`src/rtl/rr_responder_if.sv`:
```
// rr_bus request/response interface: an initiator issues one request and
// waits for the matching response from the responder.
interface rr_bus #(
  parameter int AW = 2,
  parameter int DW = 8
) ();
  logic          req_valid;
  logic          req_ready;
  logic          req_write;
  logic [AW-1:0] req_addr;
  logic [DW-1:0] req_wdata;
  logic          resp_valid;
  logic          resp_ready;
  logic [DW-1:0] resp_rdata;

  modport responder (
    input  req_valid, req_write, req_addr, req_wdata, resp_ready,
    output req_ready, resp_valid, resp_rdata
  );

  modport initiator (
    output req_valid, req_write, req_addr, req_wdata, resp_ready,
    input  req_ready, resp_valid, resp_rdata
  );
endinterface

```
`src/rtl/rr_responder.sv`:
```
// Single-outstanding responder on rr_bus: a small register file, a fixed
// response latency and a wrapping count of completed transactions.
//
// state | meaning
// IDLE  | ready for a request (req_ready=1)
// BUSY  | latency countdown, request side ignored
// RESP  | response presented, waiting for resp_ready
module rr_responder #(
  parameter int LATENCY = 2,
  parameter int AW      = 2,
  parameter int DW      = 8
) (
  input  logic       clk,
  input  logic       rst_n,
  rr_bus.responder   bus,
  output logic [7:0] done_count
);

  localparam int DEPTH = 1 << AW;
  localparam int CNT_INIT_I = (LATENCY > 0) ? LATENCY - 1 : 0;
  localparam logic [3:0] CNT_INIT = CNT_INIT_I[3:0];

  typedef enum logic [1:0] {
    IDLE = 2'd0,
    BUSY = 2'd1,
    RESP = 2'd2
  } state_t;

  state_t        state_q;
  logic [3:0]    cnt_q;
  logic [DW-1:0] rdata_q;
  logic [7:0]    done_q;
  logic [DW-1:0] mem_q [DEPTH];

  always_ff @(posedge clk or negedge rst_n) begin
    if (!rst_n) begin
      state_q <= IDLE;
      cnt_q   <= '0;
      rdata_q <= '0;
      done_q  <= '0;
      for (int i = 0; i < DEPTH; i++) mem_q[i] <= '0;
    end else begin
      case (state_q)
        IDLE: begin
          if (bus.req_valid) begin
            if (bus.req_write) begin
              mem_q[bus.req_addr] <= bus.req_wdata;
              rdata_q             <= bus.req_wdata;
            end else begin
              rdata_q <= mem_q[bus.req_addr];
            end
            cnt_q <= CNT_INIT;
            // Zero latency skips the countdown entirely.
            if (LATENCY == 0) state_q <= RESP;
            else              state_q <= BUSY;
          end
        end
        BUSY: begin
          if (cnt_q == 4'd0) state_q <= RESP;
          else               cnt_q   <= cnt_q - 4'd1;
        end
        RESP: begin
          if (bus.resp_ready) begin
            state_q <= IDLE;
            done_q  <= done_q + 8'd1;
          end
        end
        default: state_q <= IDLE;
      endcase
    end
  end

  assign bus.req_ready  = (state_q == IDLE);
  assign bus.resp_valid = (state_q == RESP);
  assign bus.resp_rdata = (state_q == RESP) ? rdata_q : '0;
  assign done_count     = done_q;

endmodule

```
`src/flat_wrapper.sv`:
```
// flat-port wrapper written by rule: the top's interface ports become plain ports
module rr_responder_flat 
#(
  parameter int LATENCY = 2,
  parameter int AW      = 2,
  parameter int DW      = 8
)
  (clk, rst_n, done_count, bus_req_valid, bus_req_write, bus_req_addr, bus_req_wdata, bus_resp_ready, bus_req_ready, bus_resp_valid, bus_resp_rdata);
  rr_bus #(.AW(AW), .DW(DW)) bus_i ();
  input  logic clk;
  input  logic rst_n;
  output logic [7:0] done_count;
  input wire logic [$bits(bus_i.req_valid)-1:0] bus_req_valid;
  input wire logic [$bits(bus_i.req_write)-1:0] bus_req_write;
  input wire logic [$bits(bus_i.req_addr)-1:0] bus_req_addr;
  input wire logic [$bits(bus_i.req_wdata)-1:0] bus_req_wdata;
  input wire logic [$bits(bus_i.resp_ready)-1:0] bus_resp_ready;
  output wire logic [$bits(bus_i.req_ready)-1:0] bus_req_ready;
  output wire logic [$bits(bus_i.resp_valid)-1:0] bus_resp_valid;
  output wire logic [$bits(bus_i.resp_rdata)-1:0] bus_resp_rdata;
  assign bus_i.req_valid = bus_req_valid;
  assign bus_i.req_write = bus_req_write;
  assign bus_i.req_addr = bus_req_addr;
  assign bus_i.req_wdata = bus_req_wdata;
  assign bus_i.resp_ready = bus_resp_ready;
  assign bus_req_ready = bus_i.req_ready;
  assign bus_resp_valid = bus_i.resp_valid;
  assign bus_resp_rdata = bus_i.resp_rdata;
  rr_responder #(.LATENCY(LATENCY), .AW(AW), .DW(DW)) u_core (.clk(clk), .rst_n(rst_n), .bus(bus_i), .done_count(done_count));
endmodule
```
`config.mk`:
```
export PLATFORM = ihp-sg13g2
export DESIGN_NAME = rr_responder_flat
export DESIGN_NICKNAME = d
export VERILOG_FILES = /design/src/rtl/rr_responder_if.sv /design/src/rtl/rr_responder.sv /design/src/flat_wrapper.sv
export SDC_FILE = /design/constraint.sdc
export NUM_CORES = 1
export LEC_CHECK = 0
export BUFFER_PORTS_ARGS = -buffer_cell sg13g2_buf_2
export CORE_AREA = 35 35 144 147
export DETAILED_ROUTE_END_ITERATION = 8
export DIE_AREA = 0 0 179 182
export PLACE_DENSITY_LB_ADDON = 0.1
export SETUP_SLACK_MARGIN = 0.4
export SYNTH_ARGS = -nofsm -noshare
export SYNTH_HDL_FRONTEND = slang
export SYNTH_SLANG_ARGS = --single-unit
```
`constraint.sdc`:
```
create_clock -name clk -period 2.5 [get_ports clk]
set_clock_uncertainty 0.15 [all_clocks]
set_input_delay 0.125 -clock clk [delete_from_list [all_inputs] [get_ports clk]]
set_output_delay 0.125 -clock clk [all_outputs]
set_load 0.02 [all_outputs]
```
==> results.sh, run 1 <==
export IMPL_cp_slowest_stage_delay_ps=550
export IMPL_cp_slowest_cell="nand4_1"
export IMPL_drc=0
export IMPL_period_share=0.635
export IMPL_critPathArrivalTime_ps=1560
export IMPL_grt_ovfl_total=0
export IMPL_cts_buffers_inserted=9
export IMPL_cts_resized=0
export IMPL_holdCritStartpoint="bus_req_valid"
export IMPL_fin_nets=261
export IMPL_cts_setup_buffers=0
export IMPL_path_max_fanout=8
export IMPL_timing_max_cap_violations=0
export IMPL_ios=33
export IMPL_synth_xor_area_frac=0.0253
export IMPL_synth_compound_area_frac=0.0253
export IMPL_finalPower_mw=2.71
export IMPL_die_h_um=182
export IMPL_ys_flop_type="dfrbpq_1"
export IMPL_period_minus_slack_ps=1590
export IMPL_rsz0062_at_grt="false"
export IMPL_areaGrowthSynthToFinish_pct=13.5
export IMPL_whs_path_depth=3
export IMPL_hold_viol=0
export IMPL_place_congestion=0.495
export IMPL_ys_seq_area_frac=0.576
export IMPL_r2r_end="u_core.mem_q[7]"
export IMPL_dp_cells=225
export IMPL_r2r_start="u_core.state_q[1]"
export IMPL_synth_area_mux_share=0.256
export IMPL_fill_cells=667
export IMPL_first_pass_iters=4
export IMPL_p_per_area_mw_per_mm2=520
export IMPL_worstSetupEndpointType="register"
export IMPL_synth_top_cell_area_share=0.576
export IMPL_drive_gt1_frac=0.187
export IMPL_fin_area_mm2=0.00521
export IMPL_maxSlewHeadroom=0.739
export IMPL_fp_dieW_um=179
export IMPL_cp_required_ps=2470
export IMPL_clock_latency_ps=230
export IMPL_peakVddDrop_uv=3700
export IMPL_synth_most_common_cell="dfrbpq_1"
export IMPL_routed_via_count=1642
export IMPL_dp_hpwl_um=6460
export IMPL_drt_total_wl_um=8550
export IMPL_cts_buffer_depth=2
export IMPL_drtIter0Drc=65
export IMPL_worstMarginPinSlew_ps=655
export IMPL_drtAntennaViolNets=0
export IMPL_portBuffers=32
export IMPL_start_util=0.398
export IMPL_grt_pass1_vias=1835
export IMPL_grt_use_total=0.0362
export IMPL_syn_mean_instance_area_um2=24.7
export IMPL_synthTopCellsByArea="dfrbpq_1, mux2_1, mux4_1"
export IMPL_ys_types=29
export IMPL_synthCells=186
export IMPL_place_area_mm2=0.00491
export IMPL_path_cells="or2_2, inv_1, nand4_1, mux2_1"
export IMPL_finalSetupViolCount=0
export IMPL_coreArea_mm2=0.0115
export IMPL_rrSetupSlack_ps=910
export IMPL_syn_area_mm2=0.00459
export IMPL_fmax_ghz=0.630
export IMPL_leakagePower_nw=426
export IMPL_die_area_mm2=0.0326
export IMPL_grt_pass1_wl_um=13100
export IMPL_wire_per_inst_um=34.8
export IMPL_place_ws_ps=916
export IMPL_grt_max_degree=9
export IMPL_finalWorstSetupSlack_ps=913
export IMPL_path_class="register to register"
export IMPL_synth_comb_area_leader="multiplexers"
export IMPL_layoutNonFillerInstCount=246
export IMPL_timing_final_max_slew_violations=0
export IMPL_drv_fanout=0
export IMPL_htreeDepth=3
export IMPL_hold_path_class="input port to register"
export IMPL_synth_common_cells="dfrbpq_1, mux2_1, and2_1, inv_1, mux4_1"
export IMPL_reg2regPathDepth=4
export IMPL_n_antenna_cell=0
export IMPL_antenna_found_initial=0
export IMPL_yosys_area_top_type="dfrbpq_1"
export IMPL_cts_root_buffer="buf_4"
export IMPL_hold_path_end="u_core.cnt_q[0]"
export IMPL_cts_tree="built"
export IMPL_clk_pin_slew_worst_paths_ps=50
export IMPL_setup_tns_ps=0
export IMPL_viasPerCell=6.67
export IMPL_taps=0
export IMPL_ys_warn_count=1
export IMPL_status="completed"
export IMPL_synthSimpleGateAreaFrac=0.0897
export IMPL_ys_seq_elements=54
export IMPL_std_cell_rows=28
export IMPL_cts_sinks=54
export IMPL_worstSetupStartpointType="register"
export IMPL_synth_nets=201
kinds of logic after synthesis:
| logic type | count (synthesis) |
|---|---|
| xor+xnor | 8 |
| buf+inv | 16 |
| flops | 54 |
| simple gates | 40 |
| compound gates | 12 |
| mux | 56 |
per-layer routing:
metal / global-route usage / wire length [um] / vias up / part of all wire
Metal3: 0.0594 / 3970 / 18 / 0.46
Metal4: 0.000266 / 70 / 0 / 0.0082
Metal5: 0 / 0 / - / 0
Metal1: - / - / 842 / -
Metal2: 0.0877 / 4510 / 782 / 0.53
what timing repair did:
item	4_1_cts	5_1_grt
hold endpoints to repair	34	0
hold buffers	10	0
endpoints found under the setup margin	0	0
cell usage in the layout, fill, tap and decap left out, drive strengths merged:
cell type    netlist  final
or4                1      1
dfrbpq            54     54
mux4               8      8
inv                9     11
nand3              1      1
nor2b              2      2
a21o               1      1
nor3               2      2
buf                7     55
xnor2              5      5
or3                1      1
a22oi              2      2
and2              11     11
dlygate4sd3        0     10
nor4               4      4
or2                2      2
nor2               2      2
nand3b             1      1
o21ai              6      6
mux2              48     48
a21oi              3      3
nand4              4      4
nand2b             3      3
xor2               3      3
nand2              5      5
and4               1      1
critical path, delay by kind of cell (launching register included):
family	cells	cell delay, ps
mux	1	250
flops	1	240
buf+inv	1	100
simple gates	2	730
layout make-up:
class,instances,area (um^2),share of cell area
flip-flops and latches,54,2650,0.508
clock inverters,2,10.9,0.00209
multi-input cells,116,1820,0.349
clock buffers,9,131,0.0251
inverters,9,49.0,0.00940
repair buffers,56,555,0.107
report_power, final:
part,internal (mW),switching [mW]
clock,0.135,0.180
combinational,0.350,0.236
sequential,1.66,0.143
total,2.15,0.559
through the flow:
stage	hold slack, ps	util
6_report	23.7	0.452
5_1_grt	3.32	0.452
4_1_cts	2.56	0.452
3_5_place_dp	122	0.425
3_3_place_gp	118	0.425
2_1_floorplan	56.4	-
worst max-delay path by stage:
| stage | startpoint | end | depth (start not counted) |
|---|---|---|---|
| after global placement | u_core.state_q[1] | u_core.mem_q[0] | 4 |
| final | u_core.state_q[1] | u_core.mem_q[7] | 4 |
| after floorplan | u_core.state_q[0] | u_core.mem_q[16] | 5 |
| after CTS | u_core.state_q[0] | bus_resp_rdata[0] | 5 |
| after detailed placement | u_core.state_q[1] | u_core.mem_q[4] | 4 |
| after global routing | u_core.state_q[0] | bus_resp_rdata[0] | 5 |
sequential cells by signal, summed over array words and instances (netlist names):
register           count
u_core.state_q         2
u_core.rdata_q         8
u_core.done_count      8
u_core.cnt_q           4
u_core.mem_q          32
Note: power is estimated with default switching activity, not from simulation.
==> inputs of run 2 (changes only) <==
Settings changed: ABC_AREA from default to 1.
Clock period 2.5 ns to 1.35 ns, I/O delays scaled along.
==> results.sh, run 2 <==
export IMPL_antenna_found_initial=0
export IMPL_p_switching_mw=1.24
export IMPL_ys_types=20
export IMPL_taps=0
export IMPL_period_minus_slack_ps=1100
export IMPL_grt_pass1_vias=2278
export IMPL_wire_per_inst_um=24.0
export IMPL_p_sw_frac=0.237
export IMPL_grt_use_total=0.0390
export IMPL_routed_via_count=2089
export IMPL_timing_max_cap_violations=0
export IMPL_place_area_mm2=0.00499
export IMPL_timing_final_max_slew_violations=0
export IMPL_cp_startpoint="u_core.state_q[0]"
export IMPL_synth_compound_area_frac=0.125
export IMPL_fin_area_mm2=0.00570
export IMPL_place_congestion=0.490
export IMPL_drtIter0Drc=59
export IMPL_finalWorstSetupSlack_ps=248
export IMPL_largest_register="u_core.mem_q"
export IMPL_ys_seq_area_frac=0.570
export IMPL_n_antenna_cell=0
export IMPL_ys_flop_type="dfrbpq_1"
export IMPL_std_cell_rows=28
export IMPL_synthCells=283
export IMPL_r2r_end="u_core.mem_q[30]"
export IMPL_syn_mean_instance_area_um2=16.4
export IMPL_ys_seq_elements=54
export IMPL_maxSlewHeadroom=0.917
export IMPL_clk_pin_slew_worst_paths_ps=50
export IMPL_fin_nets=392
export IMPL_coreArea_mm2=0.0115
export IMPL_first_pass_iters=4
export IMPL_cp_required_ps=1310
export IMPL_peakVddDrop_uv=9170
export IMPL_grt_ovfl_total=0
export IMPL_p_seq_frac=0.630
export IMPL_syn_area_mm2=0.00464
export IMPL_synth_common_cells="nand2_1, dfrbpq_1, o21ai_1, a21oi_1, inv_1"
export IMPL_synthSimpleGateAreaFrac=0.217
export IMPL_layout_commonest_cell="nand2_1"
export IMPL_rsz0062_at_grt="true"
export IMPL_grt_max_degree=9
export IMPL_fmax_ghz=0.908
export IMPL_start_util=0.402
export IMPL_clock_latency_ps=240
export IMPL_leakagePower_nw=387
export IMPL_power_internal_mw=3.99
export IMPL_drive_gt1_frac=0.233
export IMPL_yosys_area_top_type="dfrbpq_1"
export IMPL_die_h_um=182
export IMPL_cts_root_buffer="buf_4"
export IMPL_cts_sinks=54
export IMPL_portBuffers=32
export IMPL_cts_buffer_depth=2
export IMPL_cts_buffers_inserted=9
export IMPL_hold_path_class="input port to async pin"
export IMPL_drt_total_wl_um=9180
export IMPL_p_clk_frac=0.123
export IMPL_die_area_mm2=0.0326
export IMPL_synthTopCellsByArea="dfrbpq_1, nand2_1, o21ai_1"
export IMPL_period_share=0.816
export IMPL_r2r_start="u_core.state_q[0]"
export IMPL_final_cell_mix="nand2_1, dfrbpq_1, buf_2"
export IMPL_worstSetupEndpointType="register"
export IMPL_ios=33
export IMPL_worstMarginPinSlew_ps=209
export IMPL_largest_reg_flops=32
export IMPL_drtAntennaViolNets=0
export IMPL_cts_tree="built"
export IMPL_fill_cells=723
export IMPL_synth_comb_area_leader="simple AND/OR/NAND/NOR gates"
export IMPL_grt_pass1_wl_um=14300
export IMPL_finalSetupViolCount=0
export IMPL_rrSetupSlack_ps=250
export IMPL_worstSetupStartpointType="register"
export IMPL_synth_top_cell_area_share=0.570
export IMPL_fp_dieW_um=179
export IMPL_comb_power_share=0.247
export IMPL_finalPower_mw=5.23
export IMPL_synth_nets=298
export IMPL_synth_area_mux_share=0
export IMPL_place_ws_ps=172
export IMPL_synth_most_common_cell="nand2_1"
export IMPL_reg2regPathDepth=8
export IMPL_ys_warn_count=1
export IMPL_hold_viol=0
export IMPL_critPathArrivalTime_ps=1060
export IMPL_dp_hpwl_um=6930
export IMPL_viasPerCell=5.47
export IMPL_p_per_area_mw_per_mm2=917
export IMPL_areaGrowthSynthToFinish_pct=23.0
export IMPL_htreeDepth=3
export IMPL_setup_tns_ps=0
export IMPL_path_max_fanout=5
export IMPL_synth_xor_area_frac=0.0188
export IMPL_path_class="register to register"
export IMPL_drv_fanout=0
export IMPL_drc=0
export IMPL_status="completed"
==> run 2: cell count changes in the layout (fill, tap and decap cells not counted), moves of 12 or more <==
cell	delta
nand3_1	+14
nor2b_1	+12
buf_1	+18
mux2_1	-48
o21ai_1	+31
nand2_1	+68
a21oi_1	+24
==> run 2: area by class of cell <==
type	instances	area, um^2	area share
flip-flops and latches	54	2650	0.465
multi-input cells	194	1710	0.300
repair buffers	94	1020	0.178
clock buffers	14	167	0.0293
inverters	24	145	0.0255
clock inverters	2	10.9	0.00191
==> run 2: routing by layer <==
layer   global-route usage  routed length (um)  vias to the layer above
Metal5                   0                   0                        -
Metal2              0.0910                4820                      921
Metal4                   0                  44                        0
Metal1                   -                   -                     1156
Metal3              0.0671                4320                       12
==> run 2: worst max-delay path: stages, from the launching register on <==
cell and delay (ps):
dfrbpq_2 210, nor2_2 80, nand2_2 80, inv_4 50
nand3_1 100, buf_2 100, buf_1 60, buf_1 70
o21ai_1 80
==> run 2: power by group through the flow <==
stage / registers, mW / clock network [mW] / logic (mW)
CTS: 3.30 / 0.665 / 1.17
global route: 3.34 / 0.720 / 1.46
global placement: 3.33 / 0 / 1.04
finish: 3.30 / 0.644 / 1.29
detailed placement: 3.33 / 0 / 1.05
floorplan: 3.28 / 0 / 0.722
==> run 2: worst max path at each step <==
stage,end,cells past startpoint
after floorplan,u_core.mem_q[0],7
after global placement,u_core.mem_q[26],6
after detailed placement,u_core.mem_q[26],6
after CTS,u_core.mem_q[30],7
after global routing,u_core.mem_q[30],8
final,u_core.mem_q[30],8
==> run 2: cell families after synthesis <==
family          after synthesis
buf+inv                      35
xor+xnor                      6
simple gates                124
flops                        54
compound gates               64
==> run 2: stage by stage <==
| step | hold slack (ps) | util | instances |
|---|---|---|---|
| after floorplan | 14.5 | - | 283 |
| after global placement | 121 | 0.433 | 332 |
| after detailed placement | 132 | 0.433 | 332 |
| after CTS | 27.2 | 0.479 | 375 |
| after global routing | 22.7 | 0.494 | 382 |
| final | 17.0 | 0.494 | 382 |
==> run 2: repair_timing <==
action | in CTS | in global routing
setup endpoints to repair | 58 | 63
hold endpoints to repair | 40 | 0
gates resized for setup | 18 | 20
hold buffers | 12 | 0
setup buffers | 15 | 7
pin swaps | 7 | 3
==> inputs of run 3 (changes only) <==
Clock period 1.35 ns to 0.9 ns, I/O delays scaled along.
==> results.sh, run 3 (synthesis gave the netlist of run 2 again) <==
export IMPL_htreeDepth=3
export IMPL_metal4RoutedLength_um=79
export IMPL_largest_register="u_core.mem_q"
export IMPL_drv_fanout=0
export IMPL_worstSetupStartpointType="register"
export IMPL_routed_via_count=2154
export IMPL_fin_util=0.567
export IMPL_worstSetupEndpointType="output port"
export IMPL_peakVddDrop_uv=37200
export IMPL_grt_pass1_wl_um=14600
export IMPL_cts_buffer_depth=2
export IMPL_final_cell_mix="nand2_1, buf_1, dfrbpq_1"
export IMPL_cp_required_ps=700
export IMPL_largest_reg_flops=32
export IMPL_finalSetupViolCount=64
export IMPL_setup_tns_ps=-7490
export IMPL_rrSetupSlack_ps=-150
export IMPL_violations="negative hold slack, negative setup slack"
export IMPL_grt_use_total=0.0398
export IMPL_grt_pass1_vias=2302
export IMPL_hold_path_class="input port to register"
export IMPL_period_minus_slack_ps=1060
export IMPL_std_cell_rows=28
export IMPL_multi_input_area_mm2=0.00183
export IMPL_timing_max_cap_violations=0
export IMPL_drc=0
export IMPL_wire_per_inst_um=22.5
export IMPL_drtIter0Drc=76
export IMPL_first_pass_iters=4
export IMPL_taps=0
export IMPL_fmax_ghz=0.944
export IMPL_timing_final_max_slew_violations=0
export IMPL_viasPerCell=5.31
export IMPL_ios=33
export IMPL_wl_metal3_um=4150
export IMPL_leakagePower_nw=363
export IMPL_cts_root_buffer="buf_4"
export IMPL_rsz0062_at_grt="true"
export IMPL_areaGrowthSynthToFinish_pct=41.1
export IMPL_die_area_mm2=0.0326
export IMPL_finalWorstSetupSlack_ps=-160
export IMPL_dp_hpwl_um=6830
export IMPL_hold_ws_ps=-133
export IMPL_drtAntennaViolNets=0
export IMPL_worstMarginPinSlew_ps=158
export IMPL_period_share=1.18
export IMPL_hold_viol=41
export IMPL_layout_commonest_cell="nand2_1"
export IMPL_fill_cells=640
export IMPL_grt_ovfl_total=0
export IMPL_antenna_found_initial=0
export IMPL_start_util=0.402
export IMPL_fp_dieW_um=179
export IMPL_drt_total_wl_um=9150
export IMPL_status="finished, violations left"
export IMPL_regArea_mm2=0.00266
export IMPL_clock_latency_ps=240
export IMPL_n_antenna_cell=0
export IMPL_cts_tree="built"
export IMPL_critPathArrivalTime_ps=860
export IMPL_coreArea_mm2=0.0115
export IMPL_die_h_um=182
export IMPL_path_class="register to output port"
export IMPL_maxSlewHeadroom=0.937
export IMPL_path_max_fanout=5
export IMPL_cts_sinks=54
export IMPL_grt_max_degree=9
export IMPL_fin_nets=416
export IMPL_cts_buffers_inserted=9
export IMPL_place_congestion=0.484
export IMPL_wl_metal2_um=4920
export IMPL_portBuffers=32
export IMPL_p_per_area_mw_per_mm2=1360
export IMPL_clk_pin_slew_worst_paths_ps=50
export IMPL_drive_gt1_frac=0.337
[run 3: power by group]
part / internal [mW] / total, mW / switching [mW]
clock network: 0.438 / 0.985 / 0.546
registers: 4.58 / 4.91 / 0.328
logic: 1.80 / 3.01 / 1.21
total: 6.82 / 8.90 / 2.09
[run 3: repair_timing]
action	in CTS	in global routing
setup buffers	17	5
endpoints found under the setup margin	72	72
gates cloned	0	0
pin swaps	13	4
gates resized for setup	71	21
hold endpoints to repair	44	42
[run 3: critical path, stage by stage, from the launching register on]
cell and delay (ps):
dfrbpq_2 210, inv_4 30, nand2_2 70, buf_8 100
buf_16 70, nor2b_2 60, buf_8 90
[run 3: worst paths after layout]
path,start,to,depth (start not counted)
max,u_core.state_q[0],bus_resp_rdata[1],6
min,bus_resp_ready,u_core.state_q[1],4
max reg2reg,u_core.state_q[0],u_core.done_count[6],6
min reg2reg,u_core.mem_q[7],u_core.mem_q[7],2
max in group asynchronous,rst_n,u_core.mem_q[13],3
min in group asynchronous,rst_n,u_core.cnt_q[0],1
[run 3: cell type report]
type                            instances  area share
Sequential cell                        54       0.407
Multi-Input combinational cell        194       0.279
Timing Repair Buffer                  118       0.264
Clock buffer                           14      0.0255
Inverter                               24      0.0227
Clock inverter                          2     0.00166
[run 3: through the flow]
step                      worst slack, ps  area, um^2  cells  hold slack, ps  total power, mW
after detailed placement             -152        5470    368             113             6.81
after CTS                            -200        6380    401            -145             8.80
after floorplan                      -191        4670    283           -7.99             6.05
after global routing                 -245        6540    406            -128             9.36
after global placement               -119        5470    368             111             6.79
final                                -160        6540    406            -133             8.90
[run 3: metal layers]
layer,share of wire,GRT usage,vias to the layer above
Metal1,-,-,1211
Metal2,0.54,0.0936,931
Metal3,0.45,0.0677,12
Metal4,0.0086,0,0
Metal5,0,0,-
